==> src/rtl/mdu_pkg.sv <==
// mdu_pkg: shared types and helpers for the iterative multiply/divide unit.
//   mdu_op_t    - RV32M funct3 encodings of the eight M-extension operations
//   mdu_state_t - control FSM states
//   is_div / rs1_signed / rs2_signed - operation decode helpers
package mdu_pkg;

    typedef enum logic [2:0] {
        OP_MUL    = 3'b000,
        OP_MULH   = 3'b001,
        OP_MULHSU = 3'b010,
        OP_MULHU  = 3'b011,
        OP_DIV    = 3'b100,
        OP_DIVU   = 3'b101,
        OP_REM    = 3'b110,
        OP_REMU   = 3'b111
    } mdu_op_t;

    typedef enum logic [1:0] {
        IDLE = 2'b00,
        CALC = 2'b01,
        FIX  = 2'b10,
        DONE = 2'b11
    } mdu_state_t;

    function automatic logic is_div(input mdu_op_t op);
        return op inside {OP_DIV, OP_DIVU, OP_REM, OP_REMU};
    endfunction

    function automatic logic rs1_signed(input mdu_op_t op);
        return op inside {OP_MULH, OP_MULHSU, OP_DIV, OP_REM};
    endfunction

    function automatic logic rs2_signed(input mdu_op_t op);
        return op inside {OP_MULH, OP_DIV, OP_REM};
    endfunction

endpackage

==> src/rtl/mdu.sv <==
// mdu: iterative radix-2 multiply/divide unit implementing the RV32M ops.
// Ports:
//   clk, reset_b          - rising-edge clock, async active-low reset
//   in_valid/in_ready     - request handshake; in_ready high only in IDLE
//   op, in1, in2          - funct3, rs1, rs2 (latched at accept)
//   out_valid/out_ready   - response handshake; out_valid high only in DONE
//   result, zero, sign    - registered result and ALU-style flags
// Operands are converted to magnitudes at accept; CALC runs REG_WIDTH
// unsigned steps and FIX restores the sign and picks the output half.
module mdu
    import mdu_pkg::*;
#(
    parameter int REG_WIDTH = 32
) (
    input  logic                 clk,
    input  logic                 reset_b,
    input  logic                 in_valid,
    output logic                 in_ready,
    input  logic [2:0]           op,
    input  logic [REG_WIDTH-1:0] in1,
    input  logic [REG_WIDTH-1:0] in2,
    output logic                 out_valid,
    input  logic                 out_ready,
    output logic [REG_WIDTH-1:0] result,
    output logic                 zero,
    output logic                 sign
);

    localparam int W     = REG_WIDTH;
    localparam int CNT_W = $clog2(W) + 1;
    localparam logic [W-1:0]     MOST_NEG = {1'b1, {(W-1){1'b0}}};
    localparam logic [CNT_W-1:0] CNT_LAST = CNT_W'(W - 1);

    mdu_state_t       state_q, state_d;
    mdu_op_t          op_q, op_d;
    logic             neg1_q, neg1_d;
    logic             neg2_q, neg2_d;
    logic [W-1:0]     b_q, b_d;
    logic [2*W-1:0]   acc_q, acc_d;
    logic [CNT_W-1:0] cnt_q, cnt_d;
    logic [W-1:0]     result_q, result_d;

    // Accept-time decode
    mdu_op_t      op_in;
    logic         in_neg1, in_neg2, div0, ovf;
    logic [W-1:0] mag1, mag2, special_res;

    always_comb begin
        op_in   = mdu_op_t'(op);
        in_neg1 = rs1_signed(op_in) & in1[W-1];
        in_neg2 = rs2_signed(op_in) & in2[W-1];
        mag1    = in_neg1 ? -in1 : in1;
        mag2    = in_neg2 ? -in2 : in2;
        div0    = is_div(op_in) && (in2 == '0);
        ovf     = (op_in inside {OP_DIV, OP_REM}) && (in1 == MOST_NEG) && (in2 == '1);
        special_res = '0;
        if (div0) begin
            special_res = (op_in inside {OP_DIV, OP_DIVU}) ? '1 : in1;
        end else if (op_in == OP_DIV) begin
            special_res = MOST_NEG;
        end
    end

    // One radix-2 step. acc holds {high/remainder, low/dividend-quotient}.
    logic [W:0]     mul_sum, div_shift;
    logic           div_ge;
    logic [W-1:0]   div_rem;
    logic [2*W-1:0] mul_next, div_next;

    always_comb begin
        // Multiply: add multiplicand into the upper half when the LSB is set,
        // then shift right; the carry becomes the new top bit.
        mul_sum   = {1'b0, acc_q[2*W-1:W]} + (acc_q[0] ? {1'b0, b_q} : '0);
        mul_next  = {mul_sum, acc_q[W-1:1]};
        // Divide: shift the next dividend bit into the partial remainder,
        // subtract the divisor if it fits and shift the quotient bit in.
        div_shift = {acc_q[2*W-1:W], acc_q[W-1]};
        div_ge    = div_shift >= {1'b0, b_q};
        div_rem   = div_ge ? W'(div_shift - {1'b0, b_q}) : div_shift[W-1:0];
        div_next  = {div_rem, acc_q[W-2:0], div_ge};
    end

    // Sign correction and output selection
    logic [2*W-1:0] prod;
    logic [W-1:0]   quo, rem, fix_res;

    always_comb begin
        prod = (neg1_q ^ neg2_q) ? -acc_q : acc_q;
        quo  = (neg1_q ^ neg2_q) ? -acc_q[W-1:0] : acc_q[W-1:0];
        rem  = neg1_q ? -acc_q[2*W-1:W] : acc_q[2*W-1:W];
        case (op_q)
            OP_MUL:                       fix_res = prod[W-1:0];
            OP_MULH, OP_MULHSU, OP_MULHU: fix_res = prod[2*W-1:W];
            OP_DIV, OP_DIVU:              fix_res = quo;
            default:                      fix_res = rem;
        endcase
    end

    // Next-state logic
    always_comb begin
        state_d  = state_q;
        op_d     = op_q;
        neg1_d   = neg1_q;
        neg2_d   = neg2_q;
        b_d      = b_q;
        acc_d    = acc_q;
        cnt_d    = cnt_q;
        result_d = result_q;
        case (state_q)
            IDLE: begin
                if (in_valid) begin
                    op_d   = op_in;
                    neg1_d = in_neg1;
                    neg2_d = in_neg2;
                    b_d    = mag2;
                    acc_d  = {{W{1'b0}}, mag1};
                    cnt_d  = '0;
                    if (div0 || ovf) begin
                        result_d = special_res;
                        state_d  = DONE;
                    end else begin
                        state_d  = CALC;
                    end
                end
            end
            CALC: begin
                acc_d = is_div(op_q) ? div_next : mul_next;
                cnt_d = cnt_q + 1'b1;
                if (cnt_q == CNT_LAST) begin
                    state_d = FIX;
                end
            end
            FIX: begin
                result_d = fix_res;
                state_d  = DONE;
            end
            DONE: begin
                if (out_ready) begin
                    state_d = IDLE;
                end
            end
            default: state_d = IDLE;
        endcase
    end

    always_ff @(posedge clk or negedge reset_b) begin
        if (!reset_b) begin
            state_q  <= IDLE;
            op_q     <= OP_MUL;
            neg1_q   <= 1'b0;
            neg2_q   <= 1'b0;
            b_q      <= '0;
            acc_q    <= '0;
            cnt_q    <= '0;
            result_q <= '0;
        end else begin
            state_q  <= state_d;
            op_q     <= op_d;
            neg1_q   <= neg1_d;
            neg2_q   <= neg2_d;
            b_q      <= b_d;
            acc_q    <= acc_d;
            cnt_q    <= cnt_d;
            result_q <= result_d;
        end
    end

    assign in_ready  = (state_q == IDLE);
    assign out_valid = (state_q == DONE);
    assign result    = result_q;
    assign zero      = ~|result_q;
    assign sign      = result_q[W-1];

endmodule

==> config.mk <==
export PLATFORM = asap7
export DESIGN_NAME = mdu
export DESIGN_NICKNAME = d
export VERILOG_FILES = /design/src/rtl/mdu_pkg.sv /design/src/rtl/mdu.sv
export SDC_FILE = /design/constraint.sdc
export NUM_CORES = 1
export LEC_CHECK = 0
export ABC_AREA = 1
export BUFFER_PORTS_ARGS = -buffer_cell BUFx2_ASAP7_75t_R
export CAP_MARGIN = 20
export CELL_PAD_IN_SITES_DETAIL_PLACEMENT = 2
export CELL_PAD_IN_SITES_GLOBAL_PLACEMENT = 2
export CORE_ASPECT_RATIO = 1.4
export CORE_MARGIN = 2
export CORE_UTILIZATION = 37
export CORNER = WC
export CTS_CLUSTER_SIZE = 30
export DETAILED_ROUTE_END_ITERATION = 10
export GPL_ROUTABILITY_DRIVEN = 0
export PLACE_DENSITY = 0.79
export SKIP_CTS_REPAIR_TIMING = 1
export SLEW_MARGIN = 20
export SYNTH_ARGS = -nofsm -noshare
export SYNTH_HDL_FRONTEND = slang
export SYNTH_SLANG_ARGS = --single-unit
==> constraint.sdc <==
# times in ps, capacitances in fF
create_clock -name clk -period 580 [get_ports clk]
set_clock_uncertainty 5 [all_clocks]
set_input_delay 87 -clock clk [delete_from_list [all_inputs] [get_ports clk]]
set_output_delay 87 -clock clk [all_outputs]
set_load 5 [all_outputs]
; Yosys cells after proc, flatten, opt, wreduce, memory -nomap -nowiden
; Cells that the tools add are included.
[word_totals]
in_bits = 71
word_cells = 90
out_inout_bits = 36
regBits = 141
[op_classes]
bitwise = 3
reduce_logical = 23
order_cmp = 1
n_addsub = 8
eq_ne = 23
muxes = 24
[op_table]
columns = operator, n
row1 = $mux W32, 11
row2 = $mux W64, 3
row3 = $neg A32 Y32, 4
row4 = $pmux W64 S2, 1
row5 = $pmux W32 S3, 1
row6 = $eq A32 B32 Y1 const B, 2
row7 = $neg A64 Y64, 1
row8 = $pmux W32 S2, 1
row9 = $add A32 B32 Y33, 1
row10 = $ge A33 B32 Y1, 1
row11 = $logic_not A32 Y1, 1
row12 = $reduce_or A32 Y1, 1
row13 = $sub A32 B32 Y32, 1
row14 = $eq A3 B3 Y1 const B, 8
row15 = $pmux W6 S2, 1
row16 = $reduce_bool A4 Y1, 3
row17 = $eq A3 B2 Y1 const B, 3
row18 = $mux W2, 4
row19 = $pmux W2 S4, 1
row20 = $reduce_bool A2 Y1, 4
row21 = $add A6 B1 Y6 const B, 1
row22 = $eq A3 B1 Y1 const B, 2
row23 = $eq A6 B5 Y1 const B, 1
row24 = $mux W6, 1
row25 = 16 further kinds, 24

; Logic depth before layout (Yosys ltp)
[depth]
word_depth = 8
depth_mapped = 15
ltp_nobuf = 15

; Worst setup path before layout
; Ideal clock, no wire load.
[synth_timing]
path_kind = flip-flop to flip-flop
startpoint = reg acc_q[0]
endpoint = reg acc_q[51]
n_path_buf = 2
required_time_ps = 535.9
arrival_time_ps = 572.3
slack_ps = -36.4
path_stages_with_launch = 15
setup_ps = 39.1
path_cell_list = DFFASRHQNx1 BUFx12f BUFx12f NOR2x1 INVx1 FAx1 INVx1 OAI21x1 NAND3x1 AOI21x1 AOI21x1 AND2x2 NOR2x1 NOR2x1 OAI21x1
[synth_between]
elab_chain_cells = 4
[synth_lines]
columns = item, line
row1 = from (decl), mdu.sv:39  ; logic [2*W-1:0] acc_q, acc_d;
row2 = from (signal assigned), mdu.sv:153  ; acc_q <= '0;
row3 = from (signal assigned), mdu.sv:162  ; acc_q <= acc_d;
row4 = $mux W32, mdu.sv:73  ; mul_sum = {1'b0, acc_q[2*W-1:W]} + (acc_q[0] ? {1'b0, b_q} : '0);
row5 = $add A32 B32 Y33, mdu.sv:73
row6 = $mux W64, mdu.sv:127  ; acc_d = is_div(op_q) ? div_next : mul_next;
row7 = $pmux W64 S2, mdu.sv:109  ; case (state_q)
; Every way passes these cells.
; A chain may end at the register's enable or synchronous reset.

; Worst setup path after layout
[layout_timing]
startpoint = reg acc_q[0]
endpoint = reg acc_q[47]
; Same word-level chain as after synthesis.

==> impl_metrics.csv <==
group,metric,value,unit
final_layout,syn2layout_area_growth,20.0,%
grt,grt_pass1_wl,17000,um
floorplan,num_io_pins,107,
route,routed.top_layer,"M5",
sta,final-max-slew-violation-count,0,
final_layout,drive_gt1_frac,0.344,
place,dpl.cell_count,3630,
sta,rsz0062_at_grt,"yes",
final_layout,fin_area,381,um^2
synth,synth-seq-cells,141,
synth,yosys_warnings,1,
route,antenna_left,0,
status,violations,"negative setup slack",
final_layout,n_antenna_cell,0,
clock_tree,htree_levels,4,
final_layout,stdcell_count,3768,
place,placement.io_buffers,106,
pwr,switchingPower,0.00261,W
place,dp_hpwl,10200,um
synth,netlist_area,318,um^2
final_layout,nNetsFinal,3575,
route,wire_per_inst,3.43,um
final_layout,final_core_util,0.450,
worst_setup_path,start_kind,"flop",
route,vias_per_cell,7.70,
worst_setup_path,crit_family,"compound AO/OA/AOI/OAI gates",
pwr,p_clk_frac,0.061,
pwr,vdd_ir_drop_max,3.87,mV
floorplan,die_x,28.8,um
sta,max_slew_margin,0.275,
sta,setup_tns,-1286,ps
worst_hold_path,hold_class,"in -> reg",
grt,grt_pass1_vias,27100,
sta,setup_violations,45,
sta,fin_ws,-72.3,ps
clock_tree,clkSinkCount,141,
pwr,p_int,0.00226,W
worst_setup_path,path_cells,"BUFx6f, BUFx2, BUFx6f, NOR2x1, BUFx3, NAND2x1, OAI21x1, INVx1, OAI21x1, AOI21x1, AOI21x1, NOR2x1, OAI21x1, NOR2x1, AOI21x1, OAI21x1",
floorplan,design.core.area,846,um^2
pwr,seq_power_share,0.104,
worst_setup_path,crit_arrival,731,ps
clock_tree,numCtsBuffers,17,
sta,min_period,652,ps
synth,async_reset_ff_frac,1.00,
route,drc,0,
flow_run,drv_cap,0,
floorplan,die-area,1110,um^2
floorplan,initial_core_util,0.375,
final_layout,n_fill_cell,5725,
synth,yosys.cell_types.count,45,
route,routed_wl,12900,um
synth,synth_ff_type,"DFFASRHQNx1",
route,wl_m2,3980,um
pwr,powerDensity,12800,nW/um^2
sta,fin_crit_sh,1.12,
route,dr.pass1.iters,7,
floorplan,die_y,38.7,um
sta,finalHoldViolCount,0,
worst_setup_path,cpPeakStageDelay,92,ps
route,num_vias,29000,
status,status,"complete, but fails checks",
synth,netlist_instances,2867,
pwr,power_frac_comb,0.835,
worst_setup_path,critPathKind,"reg -> reg",
place,post_dp_cell_area,360,um^2
place,place_ws,-55.1,ps
synth,ys_seq_area_frac,0.168,
sta,tightest_slew,232,ps
grt,grt_max_degree,67,
worst_setup_path,crit_required,659,ps
clock_tree,clockRootBuffer,"BUFx8",
pwr,p_leak,4140,nW
sta,clock.fmax,1530,MHz
worst_setup_path,endpoint_kind,"flop",
clock_tree,clock_path_buffers,2,
grt,grt_usage,0.126,
worst_setup_path,worst-path-max-fanout,10,
clock_tree,cts.clk_slew.worst_paths,20,ps
synth,syn_avg_cell_area,0.111,um^2
route,wl_m4,858,um
pwr,swShare,0.535,
route,wl_m3,7370,um
worst_setup_path,worst-path-buf-inv,5,
clock_tree,clk_latency,124,ps
clock_tree,cts_tree,"built",
worst_setup_path,crit_top_cell,"OAI21x1",
route,first_iter_violations,450,
worst_setup_path,slowest_stage,"DFFASRHQNx1",
floorplan,fp-row-count,127,
grt,grt.overflow.total,0,
[kinds of logic (layout without fill, tap and decap cells)]
logic type      count (synthesis)  in the layout  share of synthesized area
buf+inv                       566           1073                      0.103
fa+ha+maj                       3              3                    0.00170
compound gates                912            912                      0.317
other cells                     1            141                   0.000138
simple gates                 1074           1074                      0.323
xor+xnor                      170            170                     0.0858
flops                         141            141                      0.168
[worst paths after layout]
check	from	endpoint	slack, ps	cells past startpoint
min in group asynchronous	reset_b	acc_q[63]	21	3
max in group asynchronous	reset_b	acc_q[50]	359	4
worst max-delay path	acc_q[0]	acc_q[47]	-72	16
worst min register to register	acc_q[19]	acc_q[19]	93	1
worst max register to register	acc_q[0]	acc_q[47]	-72	16
worst min-delay path	op[1]	op_q[1]	9	2
[cells in the mapped netlist (7+ instances only)]
cell,n,share of area
INVx2,25,0.0046
AO21x1,210,0.058
BUFx4f,10,0.0037
NOR3x1,27,0.014
OA21x2,94,0.030
NAND2x1,305,0.084
OR2x2,11,0.0030
BUFx2,94,0.022
NOR2x2,16,0.0073
DFFASRHQNx1,141,0.17
INVx1,371,0.051
OAI21x1,301,0.11
AND3x1,90,0.025
XNOR2x2,40,0.020
AND2x2,87,0.024
OAI22x1,15,0.0069
NAND2x2,19,0.0087
AOI211x1,10,0.0055
XOR2x2,130,0.066
NOR2x1,384,0.11
BUFx3,42,0.012
OR3x1,42,0.012
NAND3x1,40,0.020
BUFx6f,12,0.0055
AND4x1,34,0.011
AOI22x1,29,0.013
OR4x1,7,0.0022
AOI21x1,242,0.089
[final cells by class]
type	instances	area (um^2)	share of cell area
clock buffers	20	5.86	0.0154
clock inverters	11	1.04	0.00272
inverters	398	18.4	0.0483
multi-input cells	2159	235	0.617
flip-flops and latches	141	53.5	0.140
well taps	254	7.41	0.0194
tie cells	141	6.17	0.0162
repair buffers	644	53.8	0.141
[placed cells by master (no fill, tap or decap), types with 83 or more instances in the layout]
master	Yosys	final
XOR2x2	130	130
OA21x2	94	94
BUFx2	94	484
NOR2x1	384	356
AO21x1	210	206
BUFx3	42	85
INVx1	371	340
AND2x2	87	83
OAI21x1	301	301
NAND2x1	305	288
TIEHIx1	1	141
AOI21x1	242	242
DFFASRHQNx1	141	141
[registers in the layout (all words and copies together) (netlist names)]
signal,flops
neg2_q,1
op_q,3
result,32
state_q,2
acc_q,64
neg1_q,1
b_q,32
cnt_q,6
[stage by stage]
stage	power [W]	hold slack [ps]
after floorplan	0.00340	53.8
after global placement	0.00418	91.9
after detailed placement	0.00426	91.9
after CTS	0.00458	-28.7
after global routing	0.00501	1.03
final	0.00487	8.59
[routing by layer]
metal,up-vias,global-route usage
M1,10400,-
M2,16800,0.228
M3,1506,0.311
M4,256,0.0217
M5,0,0.0410
M6,0,0
M7,-,0
[power groups by stage]
stage          combinational (W)  sequential [W]  clock (W)
3_3_place_gp             0.00367        0.000505          0
5_1_grt                  0.00419        0.000511   0.000309
6_report                 0.00407        0.000506   0.000298
3_5_place_dp             0.00375        0.000508          0
4_1_cts                  0.00377        0.000506   0.000298
2_1_floorplan            0.00295        0.000458          0
No activity file was read; power rests on OpenSTA's default activity.
